**src/rtl/rf_writeback.sv**
```systemverilog
// rf_writeback: register file writer. Merges single-cycle ALU results and
// buffered LSU load results into one registered write port. ALU has strict
// priority. Tracks outstanding loads in a per-register pending scoreboard.
module rf_writeback #(
  parameter int DW       = 32,
  parameter int AW       = 5,
  parameter int LQ_DEPTH = 2,
  localparam int CW      = $clog2(LQ_DEPTH) + 1,
  localparam int PW      = $clog2(LQ_DEPTH)
) (
  input  logic          clk,
  input  logic          rst_n,
  input  logic          alu_valid,
  input  logic [AW-1:0] alu_rd,
  input  logic [DW-1:0] alu_wdata,
  input  logic          lsu_valid,
  output logic          lsu_ready,
  input  logic [AW-1:0] lsu_rd,
  input  logic [DW-1:0] lsu_wdata,
  input  logic          ld_issue,
  input  logic [AW-1:0] ld_issue_rd,
  output logic [31:0]   pend,
  output logic [CW-1:0] lq_count,
  output logic          we,
  output logic [AW-1:0] rd,
  output logic [DW-1:0] rd_wdata
);

  // LSU result queue storage and pointers
  logic [AW-1:0] q_rd   [LQ_DEPTH];
  logic [DW-1:0] q_data [LQ_DEPTH];
  logic [PW-1:0] wr_ptr;
  logic [PW-1:0] rd_ptr;

  logic          push;
  logic          pop;
  logic          not_empty;
  logic [AW-1:0] head_rd;
  logic [DW-1:0] head_data;
  logic [31:0]   pend_set;
  logic [31:0]   pend_clr;

  // Ready is held low during reset and whenever the queue is full.
  assign lsu_ready = rst_n & (lq_count != CW'(LQ_DEPTH));
  assign push      = lsu_valid & lsu_ready;
  assign not_empty = (lq_count != '0);
  // The queue only drains in cycles the ALU leaves the port free.
  assign pop       = ~alu_valid & not_empty;
  assign head_rd   = q_rd[rd_ptr];
  assign head_data = q_data[rd_ptr];

  // Queue payload write; contents need no reset since occupancy gates reads.
  always_ff @(posedge clk) begin
    if (push) begin
      q_rd[wr_ptr]   <= lsu_rd;
      q_data[wr_ptr] <= lsu_wdata;
    end
  end

  // Queue pointers and occupancy; pointers wrap naturally at LQ_DEPTH.
  always_ff @(posedge clk or negedge rst_n) begin
    if (!rst_n) begin
      wr_ptr   <= '0;
      rd_ptr   <= '0;
      lq_count <= '0;
    end else begin
      if (push) wr_ptr <= wr_ptr + PW'(1);
      if (pop)  rd_ptr <= rd_ptr + PW'(1);
      case ({push, pop})
        2'b10:   lq_count <= lq_count + CW'(1);
        2'b01:   lq_count <= lq_count - CW'(1);
        default: lq_count <= lq_count;
      endcase
    end
  end

  // Per-register set/clear strobes; x0 never becomes pending.
  assign pend_set[0] = 1'b0;
  assign pend_clr[0] = 1'b0;
  generate
    for (genvar gi = 1; gi < 32; gi++) begin : g_pend
      assign pend_set[gi] = ld_issue & (ld_issue_rd == AW'(gi));
      assign pend_clr[gi] = pop & (head_rd == AW'(gi));
    end
  endgenerate

  // Scoreboard update; a same-edge set overrides the clear (newer load).
  always_ff @(posedge clk or negedge rst_n) begin
    if (!rst_n) begin
      pend <= '0;
    end else begin
      pend <= (pend & ~pend_clr) | pend_set;
    end
  end

  // Write port arbitration: ALU first, then queue head, else idle.
  always_ff @(posedge clk or negedge rst_n) begin
    if (!rst_n) begin
      we       <= 1'b0;
      rd       <= '0;
      rd_wdata <= '0;
    end else if (alu_valid) begin
      we       <= (alu_rd != '0);
      rd       <= alu_rd;
      rd_wdata <= alu_wdata;
    end else if (not_empty) begin
      we       <= (head_rd != '0);
      rd       <= head_rd;
      rd_wdata <= head_data;
    end else begin
      we       <= 1'b0;
    end
  end

endmodule

```
**config.mk**
```make
export PLATFORM = asap7
export DESIGN_NAME = rf_writeback
export DESIGN_NICKNAME = d
export VERILOG_FILES = /design/src/rtl/rf_writeback.sv
export SDC_FILE = /design/constraint.sdc
export NUM_CORES = 1
export LEC_CHECK = 0
export BUFFER_PORTS_ARGS = -buffer_cell BUFx2_ASAP7_75t_R
export CAP_MARGIN = 20
export CORE_MARGIN = 1
export CORE_UTILIZATION = 40
export CORNER = WC
export CTS_CLUSTER_SIZE = 40
export DETAILED_ROUTE_END_ITERATION = 12
export PLACE_DENSITY = 0.62
export SYNTH_ARGS = -nofsm -noshare
export SYNTH_HDL_FRONTEND = slang
export SYNTH_SLANG_ARGS = --single-unit
```
**constraint.sdc**
```tcl
# times in ps, capacitances in fF
create_clock -name clk -period 1085 [get_ports clk]
set_clock_uncertainty 15 [all_clocks]
set_input_delay 54.25 -clock clk [delete_from_list [all_inputs] [get_ports clk]]
set_output_delay 54.25 -clock clk [all_outputs]
set_load 10 [all_outputs]
```
== Yosys cells after proc, flatten, opt, wreduce, memory -nomap -nowiden ==
Memory sizes are Yosys's and may differ from the RTL's.
Index checks and enable logic that the tools add are counted.

* Register bits: 74
* Bits of input ports: 84
* Logic and storage cells: 161
* Memories kept: 2
* Output and inout port bits: 73
* Memory bits (writable): 74

{| class="wikitable"
|+ Memory list
! memory !! depth !! bits a word !! rd ports !! clocked after memory_dff !! wr ports !! RTL line !! text
|-
| q_data || 2 || 32 || 1 || 0 || 1 || 31 || <nowiki>logic [DW-1:0] q_data [LQ_DEPTH];</nowiki>
|-
| q_rd || 2 || 5 || 1 || 0 || 1 || 30 || <nowiki>logic [AW-1:0] q_rd [LQ_DEPTH];</nowiki>
|}

* Bitwise gates (word level): 69
* Add/sub/neg operators: 4
* Equality and inequality tests: 65
* Reduce and logical (&&, ||, !) cells: 5
* Multiplexer cells: 9

{| class="wikitable"
|+ Operators with widths
! cell !! count
|-
| $eq A5 B5 Y1 const B || 32
|-
| $eq A5 B4 Y1 const B || 16
|-
| $and A1 B1 Y1 || 65
|-
| $mux W32 || 2
|-
| $eq A5 B3 Y1 const B || 8
|-
| $and A32 B32 Y32 || 1
|-
| $not A32 Y32 || 1
|-
| $or A32 B32 Y32 || 1
|-
| $eq A5 B2 Y1 const B || 4
|-
| $eq A5 B1 Y1 const B || 2
|-
| $mux W5 || 2
|-
| $reduce_bool A5 Y1 || 2
|-
| $reduce_bool A2 Y1 || 3
|-
| $mux W1 || 4
|-
| $pmux W2 S2 || 1
|-
| $add A1 B1 Y1 const B || 2
|-
| $add A2 B1 Y2 const B || 1
|-
| $eq A2 B1 Y1 const B || 1
|-
| $eq A2 B2 Y1 const B || 1
|-
| $ne A2 B2 Y1 const B || 1
|-
| $sub A2 B1 Y2 const B || 1
|-
| $not A1 Y1 || 1
|}

== Logic depth before layout (Yosys ltp) ==
Gate-level depths: netlist of run 1.

* Depth in word-level cells: 6
* Depth in mapped cells: 7
* Mapped depth without buffers: 4

== Worst setup path before layout of run 1 ==
OpenSTA, ideal clock, no wires.

* Path kind: flip-flop to flip-flop
* Start: reg rd_ptr
* End: reg rd_wdata[13]
* Buffers on the path: 2
* Stages on the path, launching flop included: 7
* Data required time: 1032.2 ps
* Setup time: 37.8 ps
* Path slack: 699.3 ps
* Data arrival time: 332.9 ps
* Cell sequence: DFFASRHQNx1 > BUFx4f > BUFx3 > AND2x2 > AO21x1 > OA211x2 > AOI21x1

* Longest elaborated chain between the ends: 3

{| class="wikitable"
|+ Ends and longest elaborated chain
! what !! RTL line !! text
|-
| start, declared || 33 || <nowiki>logic [PW-1:0] rd_ptr;</nowiki>
|-
| start signal, assigned || 68 || <nowiki>if (pop) rd_ptr <= rd_ptr + PW'(1);</nowiki>
|-
| $mem_v2 Z2 W32 || -- ||
|-
| $mux W32 || 106 || <nowiki>end else if (not_empty) begin</nowiki>
|-
| $mux W32 || 102 || <nowiki>end else if (alu_valid) begin</nowiki>
|-
| end signal, assigned || 105 || <nowiki>rd_wdata <= alu_wdata;</nowiki>
|-
| end signal, assigned || 109 || <nowiki>rd_wdata <= head_data;</nowiki>
|-
| end, declared || 26 || <nowiki>output logic [DW-1:0] rd_wdata</nowiki>
|}

No other way between the ends. The select of a mux whose other input is x is not followed.
A chain may end at the register's enable or synchronous reset.

== Final worst setup path of run 1 ==
* Start: reg lq_count[0]
* End: mem q_data[1][18]

* Longest elaborated chain between the ends: 5

{| class="wikitable"
|+ Ends and longest elaborated chain
! what !! RTL line !! text
|-
| start, declared || 23 || <nowiki>output logic [CW-1:0] lq_count,</nowiki>
|-
| start signal, assigned || 70 || <nowiki>2'b10: lq_count <= lq_count + CW'(1);</nowiki>
|-
| start signal, assigned || 71 || <nowiki>2'b01: lq_count <= lq_count - CW'(1);</nowiki>
|-
| start signal, assigned || 72 || <nowiki>default: lq_count <= lq_count;</nowiki>
|-
| $ne A2 B2 Y1 || 44 || <nowiki>assign lsu_ready = rst_n & (lq_count != CW'(LQ_DEPTH));</nowiki>
|-
| $and A1 B1 Y1 || 44 ||
|-
| $and A1 B1 Y1 || 45 || <nowiki>assign push = lsu_valid & lsu_ready;</nowiki>
|-
| $mux W1 || 54 || <nowiki>if (push) begin</nowiki>
|-
| $mux W1 (not written as such) || 56 || <nowiki>q_data[wr_ptr] <= lsu_wdata;</nowiki>
|-
| end, declared || 31 ||
|}

No other way between the ends.

==> summary.md, run 1 <==
| Metric | Value |
|---|---|
| Status | completed |
| Cells on worst reg2reg path | 6 |
| Vias per Instance | 6.26 |
| PostCTS Resize Cnt | 0 |
| Fin crit period | 602 ps |
| RSZ-0062 raised after global routing | no |
| P per Cell Area | 5110 mW/mm2 |
| Dpl hpwl | 1.67 mm |
| Most frequent cells in the layout | BUFx2 (413), INVx1 (105), AO21x1 (89), NOR2x1 (75), DFFHQNx1 (74) |
| CTS Buf Count | 17 |
| H-Tree Depth | 4 |
| Critical Path, Cell by Cell | INVx4 > OA211x2 > BUFx3 > NOR2x1 > AO21x1 > BUFx2 |
| Total negative slack | 0 ps |
| Hold slack | 2.00 ps |
| Dpl cells | 1042 |
| Crit path required time | 1190 ps |
| Worst-path clk slew | 28 ps |
| Largest net degree at the start of global routing | 55 |
| FF-to-FF End | q_data[1][18] |
| Initial Utilization | 41.0% |
| Largest stage delay, worst path | 139 ps |
| Register area share after synthesis | 48.2% |
| Root Driver | BUFx4 |
| Multi-input logic area | 43.1 um2 |
| R2R Path Start | lq_count[0] |
| Cell variety after synth | 29 |
| Post-synthesis cell count | 749 |
| Worst-case clock buffer depth | 2 |
| First-pass GRT wire length | 3.75 mm |
| Diode count | 0 |
| Type of origin of the critical path | flop |
| Finished Layout Cells | 1331 |
| Power, Total | 724 uW |
| TritonCTS clock tree | done |
| WL/cell | 1.85 um |
| Die X-Extent | 18.0 um |
| Slowest CP cell | DFFASRHQNx1 |
| Pins Over Slew Limit | 0 |
| Final Hold Viols | 0 |
| Least-Margin Pin Slew | 262 ps |
| Yosys warnings | 1 |
| Register bit total from synthesis | 147 |
| HP Class | in -> async |
| TritonRoute pass-1 iters | 3 |
| # rows | 58 |
| Global route overflow | 0 |
| Crit Path Category | reg -> reg |
| Post-synthesis cell area | 102 um2 |
| GPL Wtd Cong | 0.536 |
| Worst reg-to-reg setup slack | 483 ps |
| Number of global-route vias before repair | 7606 |
| Via count | 8331 |
| Total wire length | 2.47 mm |
| Worst vdd rail ir drop | 2420 uV |
| Crit path capture type | flop |
| Leakage | 1.43 uW |
| Antenna violation net count after detailed routing | 0 |
| Avg Inst Size Synth | 0.136 um2 |
| GRT Resource Usage Total | 9.12% |
| Worst Path Max Fanout | 40 |
| Later-pin clock latency in the skew report | 127 ps |
| Fraction of the cycle the final worst path needs | 55.5% |
| Slew headroom | 18.1% |
| DRC errors left | 0 |
| Port bufs | 155 |
| Share of cells above drive strength 1 | 45.4% |
| Final Util | 56.8% |
| Crit path arrival time | 707 ps |
| Top cell type's share of synthesized area | 27.1% |
| Max-cap violations | 0 |
| Number of clock sinks | 147 |
| Die ar. | 323 um2 |
| Core ar. | 249 um2 |
| Initial DRC Count | 191 |
| Max frequency | 1660 MHz |
| FF/Latch Area | 49.3 um2 |
| Die H | 18.0 um |
| Post-layout nets | 1286 |
| Num ports | 157 |
| Dominant cells by area after synthesis | DFFASRHQNx1 (27%), DFFHQNx1 (21%), AO21x1 (7.6%) |
| Leading area contributor after synthesis | DFFASRHQNx1 |
| Area grow syn2layout | 38.6% |
| Fill cell count | 1374 |
| Commonest non-fill, non-tap cell in the layout | BUFx2 |
| Setup Viol. Count Final | 0 |
==> where the power goes <==
| group | switching, uW | internal (uW) |
|---|---|---|
| clock network | 64.0 | 61.4 |
| logic | 197 | 141 |
| registers | 41.6 | 217 |
==> per-layer routing <==
layer  vias up  routed length, um  GRT usage (%)
M2        4376               1030           23.0
M5           0                 97           2.87
M1        3322                  -              -
M3         515               1130           16.9
M6           0                  0              0
M4         118                213           2.34
M7           -                  0              0
==> logic make-up (layout without fill, tap and decap cells) <==
logic type,count (synthesis),after routing,synth area share (%)
flops,147,147,48.2
buf+inv,162,556,9.60
compound gates,211,211,22.2
xor+xnor,2,2,0.314
simple gates,225,225,19.6
other cells,2,74,0.0856
==> flip-flops by register name, summed over array words and instances, names as in the netlist <==
name and count:
pend 31, lq_count 2, rd_wdata 32, we 1, rd 5, wr_ptr 1, q_rd 10, q_data 64
rd_ptr 1
==> critical path, delay by kind of cell (launching register included) <==
kind	cells	cell delay [ps]
buf+inv	3	193
simple gates	1	42
flops	1	139
compound gates	2	178
==> repair_timing <==
action,4_1_cts,5_1_grt
setup buffers,0,0
hold endpoints to repair,175,48
hold buffers,217,40
==> cell usage after synthesis (all sizes together) <==
cell type and n:
BUF 56, XNOR2 2, AO21 89, OAI21 7
OR5 1, AO32 8, OR4 5, AND3 18
AND4 15, AOI21 15, AO222 2, OA21 21
OA211 38, AO221 6, DFFHQN 74, NAND2 46
OR2 2, AND2 36, OAI22 25, TIEHI 1
OR3 27, DFFASRHQN 73, TIELO 1, NOR2 75
INV 106
==> area by class of cell <==
cell class	count	area share [%]
well taps	116	2.39
inverters	106	3.30
clock buffers	17	2.38
clock inverters	15	2.91
repair buffers	418	21.6
multi-input cells	438	30.4
flip-flops and latches	147	34.8
tie cells	74	2.29
==> through the flow <==
stage               cell area (um2)  worst slack (ps)
detailed placement              115               487
floorplan                       105               699
finish                          142               483
global route                    142               466
global placement                115               496
CTS                             139               499
==> how the worst max path moves through the flow <==
stage / startpoint / endpoint / slack (ps) / cells after the start
2_1_floorplan: rd_ptr / rd_wdata[13] / 699 / 6
3_3_place_gp: rst_n / q_data[1][15] / 496 / 6
3_5_place_dp: rst_n / q_data[1][1] / 487 / 6
4_1_cts: lq_count[0] / q_data[1][1] / 499 / 6
5_1_grt: lq_count[0] / q_data[1][18] / 466 / 6
6_report: lq_count[0] / q_data[1][18] / 483 / 6
No activity file was read; power rests on OpenSTA's default activity.
==> run 2, diff against run 1 <==
ABC_AREA = 1   (was unset)
PLACE_DENSITY = 0.64   (was 0.62)
clock period = 493 ps   (was 1085 ps; I/O delays follow)
==> run 2 against run 1 <==
  * Via count is 12% higher
  * Die area rose by 9.2%
  * Core utilization up 1.9 points
  * First-iteration DRC count fell by 33%
  * Critical endpoint is now q_data[0][0]
  * Highest routed layer is now M7
==> summary.md, run 2 <==
| Metric | Value |
|---|---|
| Worst reg-to-reg setup slack | 18 ps (-465 ps) |
| Largest net degree at the start of global routing | 74 (+35%) |
| Multi-input logic area | 51.4 um2 (+19%) |
| Root Driver | BUFx4 |
| Hold slack | 6.60 ps (+4.60 ps) |
| Num ports | 157 (unchanged) |
| Sw frac | 45.8% (+3.9 points) |
| Combinational share of power | 53.1% (+6.2 points) |
| # rows | 61 (+5.2%) |
| Commonest non-fill, non-tap cell in the layout | BUFx2 |
| Cell variety after synth | 32 (+10%) |
| Crit path arrival time | 576 ps (-131 ps) |
| Die H | 18.8 um (+4.5%) |
| Share of cells above drive strength 1 | 42.0% (-3.4 points) |
| Total wire length | 2.62 mm (+6.4%) |
| Setup Viol. Count Final | 0 (unchanged) |
| Critical Path, Cell by Cell | NAND2x2 > AND3x4 > NAND2x2 > BUFx5 > NAND2x1 > OAI21x1 > BUFx2 |
| Biggest regs | q_data: 64 flops, rd_wdata: 32 flops, pend: 31 flops |
| Largest stage delay, worst path | 134 ps (-6 ps) |
| Hold path startpoint | alu_wdata[15] |
| Crit path capture type | flop |
| Crit Path Category | reg -> reg |
| Via count | 9326 (+12%) |
| Yosys warnings | 1 (unchanged) |
| Dpl hpwl | 1.66 mm (-0.74%) |
| DRC errors left | 0 (unchanged) |
| Die ar. | 353 um2 (+9.2%) |
| RSZ-0062 raised after global routing | no |
| Final Hold Viols | 0 (unchanged) |
| P per Cell Area | 11400 mW/mm2 (+120%) |
| Least-Margin Pin Slew | 218 ps (-43.8 ps) |
| HP Class | in -> reg |
| Clock network fraction of total power | 15.8% (-1.5 points) |
| CP Launch Point | lq_count[0] |
| Finished Layout Cells | 1554 (+17%) |
| Sequential power share | 31.1% (-4.6 points) |
| Fill cell count | 1417 (+3.1%) |
| Core ar. | 276 um2 (+11%) |
| CTS Buf Count | 17 (unchanged) |
| First-pass GRT wire length | 4.01 mm (+7.1%) |
| Avg Inst Size Synth | 0.135 um2 (-1.3%) |
| Fraction of the cycle the final worst path needs | 96.3% (+41 points) |
| Worst Hold End | rd_wdata[15] |
| Crit path required time | 595 ps (-596 ps) |
| Family with the most delay on the worst path | simple AND/OR/NAND/NOR gates |
| Post-synthesis cell area | 113 um2 (+10%) |
| Hold path cells | 7 |
| Fin crit period | 475 ps (-127 ps) |
| Die X-Extent | 18.8 um (+4.5%) |
| R2R Path Start | lq_count[0] |
| Initial DRC Count | 128 (-33%) |
| Worst Path Max Fanout | 33 (-18%) |
| Antenna violation net count after detailed routing | 0 (unchanged) |
| Diode count | 0 (unchanged) |
| Type of origin of the critical path | flop |
| Dominant cells by area after synthesis | DFFASRHQNx1 (25%), DFFHQNx1 (19%), OAI21x1 (12%) |
| TritonCTS clock tree | done |
| Main synth FF type | DFFHQNx1 |
| Slowest CP cell | DFFASRHQNx1 |
| Max frequency | 2110 MHz (+27%) |
| Number of clock sinks | 147 (unchanged) |
| GPL Wtd Cong | 0.536 (about the same) |
| Power Internal | 995 uW (+140%) |
| Count leader, synth | INVx1 |
| Total negative slack | 0 ps (unchanged) |
| Worst vdd rail ir drop | 3850 uV (+59%) |
| Global route overflow | 0 (unchanged) |
| Area grow syn2layout | 43.4% |
| GRT Resource Usage Total | 8.90% (-0.22 points) |
| Worst setup margin | 18.4 ps (-465 ps) |
| Leading area contributor after synthesis | DFFASRHQNx1 |
| Register bit total from synthesis | 147 (unchanged) |
| Total setup buffers inserted after CTS | 0 (unchanged) |
| Worst-path clk slew | 28 ps (about the same) |
| Max-cap violations | 0 (unchanged) |
| Post-layout nets | 1503 (+17%) |
| Final Util | 58.7% (+1.9 points) |
| Switching power | 842 uW (+180%) |
| WL/cell | 1.69 um (-8.9%) |
| Worst Path Buf+Inv | 2 (-1) |
| Port bufs | 155 (unchanged) |
| Top cell by count, worst path | NAND2x2 |
| Commonest cells in the netlist | INVx1 (165), NAND2x1 (123), OAI21x1 (115), DFFHQNx1 (74), DFFASRHQNx1 (73) |
| FF/Latch Area | 49.3 um2 (unchanged) |
| Dpl cells | 1169 (+12%) |
| Cells on worst reg2reg path | 7 (+1) |
| Top reg by flops | q_data |
| Worst-case clock buffer depth | 2 (unchanged) |
| Slew headroom | 31.8% (+14 points) |
| Async S/R FF share, synth | 49.7% (unchanged) |
| FF-to-FF End | q_data[0][0] |
| Number of global-route vias before repair | 8623 (+13%) |
| Status | completed |
| Register area share after synthesis | 43.6% (-4.5 points) |
| Placement Setup Slack | 32.5 ps (-454 ps) |
| TritonRoute pass-1 iters | 4 (+1) |
| Pins Over Slew Limit | 0 (unchanged) |
| Initial Utilization | 40.9% (-0.045 points) |
| Top cell type's share of synthesized area | 24.5% (-2.6 points) |
| Leakage | 1.64 uW (+15%) |
| Vias per Instance | 6.00 (-4.1%) |
| H-Tree Depth | 4 (unchanged) |
| Post-synthesis cell count | 838 (+12%) |
| Most frequent cells in the layout | BUFx2 (517), INVx1 (165), NAND2x1 (123), OAI21x1 (115), DFFHQNx1 (74) |
| Max FFs per register | 64 (unchanged) |
| Later-pin clock latency in the skew report | 125 ps (-2 ps) |
==> run 2: how the worst max path moves through the flow <==
stage / endpoint / slack (ps) / cells after the start
floorplan: q_data[0][0] / 77 / 7
global placement: pend[29] / 37 / 6
detailed placement: pend[16] / 32 / 6
CTS: rd_wdata[9] / 3 / 7
global route: q_data[0][0] / 3 / 7
finish: q_data[0][0] / 18 / 7
==> run 2: metal layers <==
layer | share of wire (%) | GRT usage, % | routed length, um | vias to the layer above
M1 | - | - | - | 3731
M2 | 37 | 19.5 | 969 | 4990
M3 | 52 | 18.7 | 1350 | 482
M4 | 7.8 | 2.45 | 204 | 119
M5 | 3.7 | 2.78 | 96 | 2
M6 | 0 | 0 | 0 | 2
M7 | 0.038 | 0.146 | 1 | -
==> run 2: power groups by stage <==
stage | logic, uW | registers, uW | clock network (uW)
after global routing | 1020 | 579 | 303
after detailed placement | 873 | 581 | 0
after CTS | 949 | 572 | 295
after global placement | 869 | 580 | 0
after floorplan | 758 | 570 | 0
final | 976 | 572 | 291
==> run 2: worst register-to-register path, stage by stage (launching register included) <==
cell and delay (ps):
DFFASRHQNx1 134, NAND2x2 40, AND3x4 68, NAND2x2 27, BUFx5 67, NAND2x1 60
OAI21x1 22, BUFx2 34
==> run 2: final cells by class <==
cell class              count  share of cell area (%)
clock buffers              19                    2.62
clock inverters            13                    1.84
inverters                 168                    4.60
multi-input cells         477                    31.8
flip-flops and latches    147                    30.4
well taps                 122                    2.20
tie cells                  74                    2.00
repair buffers            534                    24.6
==> run 2: kinds of logic (layout without fill, tap and decap cells) <==
group                     after synthesis  in the layout  synth area share (%)
AOI/OAI and AO/OA                     223            223                  22.5
xor gates and xnor gates                3              3                 0.426
buffers and inverters                 212            734                  10.7
DFF                                   147            147                  43.6
other                                   2             74                0.0775
and+or+nand+nor                       251            251                  22.6
==> run 2: stage by stage <==
stage               total power [uW]  area (um2)
floorplan                       1330         116
CTS                             1820         154
global placement                1450         129
finish                          1840         162
detailed placement              1450         129
global route                    1900         162
==> run 2: what timing repair did <==
action,CTS,global route
gates resized for setup,0,1
endpoints found under the setup margin,0,15
hold endpoints to repair,218,155
hold buffers,241,112
==> run 3, diff against run 2 <==
CELL_PAD_IN_SITES_DETAIL_PLACEMENT = 0   (was unset)
CELL_PAD_IN_SITES_GLOBAL_PLACEMENT = 1   (was unset)
PLACE_DENSITY = 0.77   (was 0.64)
RECOVER_POWER = 50   (was unset)
==> run 3 against run 2 <==
  * The flow now finishes with violations (slew limit)
  * Largest cell class unchanged
  * Critical path depth shrank 1
  * Sequential power grew 0.7%
  * Global-route usage grew 0.063 points
  * Clock-buffer cell count grew 2
  * Core utilization shrank 1.0 points
==> summary.md, run 3 (synthesis results as in run 2) <==
| Metric | Value |
|---|---|
| Status | finished with violations |
| Failing checks | slew limit |
| Max frequency | 2080 MHz (-1.4%) |
| Max-cap violations | 0 (unchanged) |
| Core ar. | 276 um2 (unchanged) |
| Routed M2 length | 980 um (+1.1%) |
| Diode count | 0 (unchanged) |
| Number of clock sinks | 147 (unchanged) |
| Crit path capture type | flop |
| Root Driver | BUFx4 |
| GRT Resource Usage Total | 8.96% (+0.063 points) |
| CTS Buf Count | 17 (unchanged) |
| Worst vdd rail ir drop | 4020 uV (+4.5%) |
| Post-layout nets | 1493 (-0.67%) |
| Number of cells on the critical path | 6 (-1) |
| Post-Place Cell Area | 128 um2 (-0.75%) |
| Pins Over Slew Limit | 74 (+74) |
| Die ar. | 353 um2 (unchanged) |
| Fin crit period | 481 ps (+6.78 ps) |
| Final Util | 57.7% (-1.0 points) |
| Worst Path Max Fanout | 19 (-42%) |
| Power, Total | 1810 uW (-1.5%) |
| Routed wl M3 | 1.31 mm (-3.0%) |
| Cells on worst reg2reg path | 6 (-1) |
| GPL Wtd Cong | 0.532 (-0.63%) |
| Fraction of the cycle the final worst path needs | 97.6% (+1.4 points) |
| Initial Utilization | 40.9% (unchanged) |
| Family with the most delay on the worst path | buffers and inverters |
| Top reg by flops | q_data |
| HP Class | in -> reg |
| TritonCTS clock tree | done |
| Die H | 18.8 um (unchanged) |
| Num ports | 157 (unchanged) |
| Global route overflow | 0 (unchanged) |
| Top cell by count, worst path | BUFx2 |
| Hold path cells | 6 (-1) |
| Setup Viol. Count Final | 0 (unchanged) |
| Critical Path, Cell by Cell | AND3x1 > BUFx5 > AOI21x1 > BUFx2 > AOI22x1 > BUFx2 |
| First-pass GRT wire length | 4.04 mm (+0.65%) |
| Crit path arrival time | 558 ps (-18 ps) |
| TritonRoute pass-1 iters | 4 (unchanged) |
| Later-pin clock latency in the skew report | 125 ps (about the same) |
| Worst-case clock buffer depth | 2 (unchanged) |
| Post-route design area | 159 um2 (-1.8%) |
| Fill cell count | 1499 (+5.8%) |
| Dpl hpwl | 1.66 mm (about the same) |
| DRC errors left | 0 (unchanged) |
| Area grow syn2layout | 40.9% |
| Type of origin of the critical path | flop |
| Max FFs per register | 64 (unchanged) |
| Crit Path Category | reg -> reg |
| Port bufs | 155 (unchanged) |
| Share of cells above drive strength 1 | 41.6% (-0.48 points) |
| Number of global-route vias before repair | 8571 (-0.60%) |
| Worst-path clk slew | 27 ps (about the same) |
| Die X-Extent | 18.8 um (unchanged) |
| Slowest CP cell | DFFASRHQNx1 |
| Most frequent cells in the layout | BUFx2 (513), INVx1 (165), NAND2x1 (123), OAI21x1 (115), DFFHQNx1 (74) |
| P per Cell Area | 11400 mW/mm2 (+0.25%) |
| Largest stage delay, worst path | 128 ps (-6 ps) |
| Commonest non-fill, non-tap cell in the layout | BUFx2 |
| Via count | 9218 (-1.2%) |
| Finished Layout Cells | 1544 (-0.64%) |
| M4 wire len | 204 um (unchanged) |
| Slew headroom | -63.6% (-95 points) |
| Total wire length | 2.60 mm (-0.95%) |
| Initial DRC Count | 126 (-1.6%) |
| Crit path required time | 570 ps (-25 ps) |
| # rows | 61 (unchanged) |
| Biggest regs | q_data: 64 flops, rd_wdata: 32 flops, pend: 31 flops |
| Least-Margin Pin Slew | 524 ps (+305 ps) |
| Worst Path Buf+Inv | 3 (+1) |
| Largest net degree at the start of global routing | 74 (unchanged) |
| Leakage | 1.60 uW (-2.4%) |
| WL/cell | 1.68 um (-0.31%) |
| H-Tree Depth | 4 (unchanged) |
| Antenna violation net count after detailed routing | 0 (unchanged) |
| Dpl cells | 1161 (-0.68%) |
| Vias per Instance | 5.97 (-0.52%) |
| Final Hold Viols | 0 (unchanged) |
| Total setup buffers inserted after CTS | 0 (unchanged) |
==> run 3: cell types whose count changed in the layout (fill, tap and decap cells not counted), moves of 2 or more <==
cell	previous run	this run
BUFx6f	8	0
INVx5	1	6
BUFx2	517	513
CKINVDCx6p67	3	0
INVx6	4	1
BUFx10	16	18
BUFx24	2	0
==> run 3: layout make-up <==
cell class	instances	area (um2)	area share, %
Multi-Input combinational cell	477	51.4	32.3
Sequential cell	147	49.3	31.0
Timing Repair Buffer	524	38.6	24.3
Inverter	168	7.44	4.68
Clock buffer	21	3.97	2.49
Tap cell	122	3.56	2.24
Tie cell	74	3.24	2.04
Clock inverter	11	1.53	0.963
==> run 3: worst min-delay path, stage by stage <==
cell and delay (ps):
BUFx2 19, BUFx3 26, INVx2 27, NAND2x1 30, AOI22x1 15, BUFx2 29
==> run 3: power breakdown <==
group,internal (uW),switching [uW],leakage [uW]
clock network,141,121,0.0998
registers,499,76.3,0.415
logic,339,634,1.09
==> run 3: routing by layer <==
| layer | up-vias | global-route usage, % |
|---|---|---|
| M1 | 3711 | - |
| M2 | 4938 | 19.7 |
| M3 | 457 | 19.0 |
| M4 | 110 | 2.70 |
| M5 | 2 | 2.38 |
| M6 | 0 | 0 |
| M7 | - | 0 |
==> run 3: through the flow <==
step           setup TNS (ps)  hold slack (ps)  setup slack, ps
5_1_grt                 -1.69            0.804            -1.69
6_report                    0             5.93             11.6
3_3_place_gp                0             40.8             39.8
4_1_cts                     0            -78.2             15.7
3_5_place_dp                0             41.4             35.0
2_1_floorplan               0            -18.6             77.0
==> run 3: repair_timing <==
| item | in CTS | in global routing |
|---|---|---|
| endpoints found under the setup margin | 0 | 2 |
| endpoints found under the hold margin | 218 | 149 |
| gates resized for setup | 0 | 2 |
| hold buffers | 240 | 111 |
==> run 3: worst paths after layout <==
| check | from | endpoint | slack [ps] |
|---|---|---|---|
| worst max-delay path | lq_count[0] | rd_wdata[4] | 12 |
| worst min-delay path | alu_valid | rd_wdata[25] | 6 |
| worst max register to register | lq_count[0] | rd_wdata[4] | 12 |
| worst min register to register | pend[12] | pend[12] | 66 |
| max in group asynchronous | rst_n | rd_wdata[9] | 249 |
| min in group asynchronous | rst_n | rd[2] | 97 |
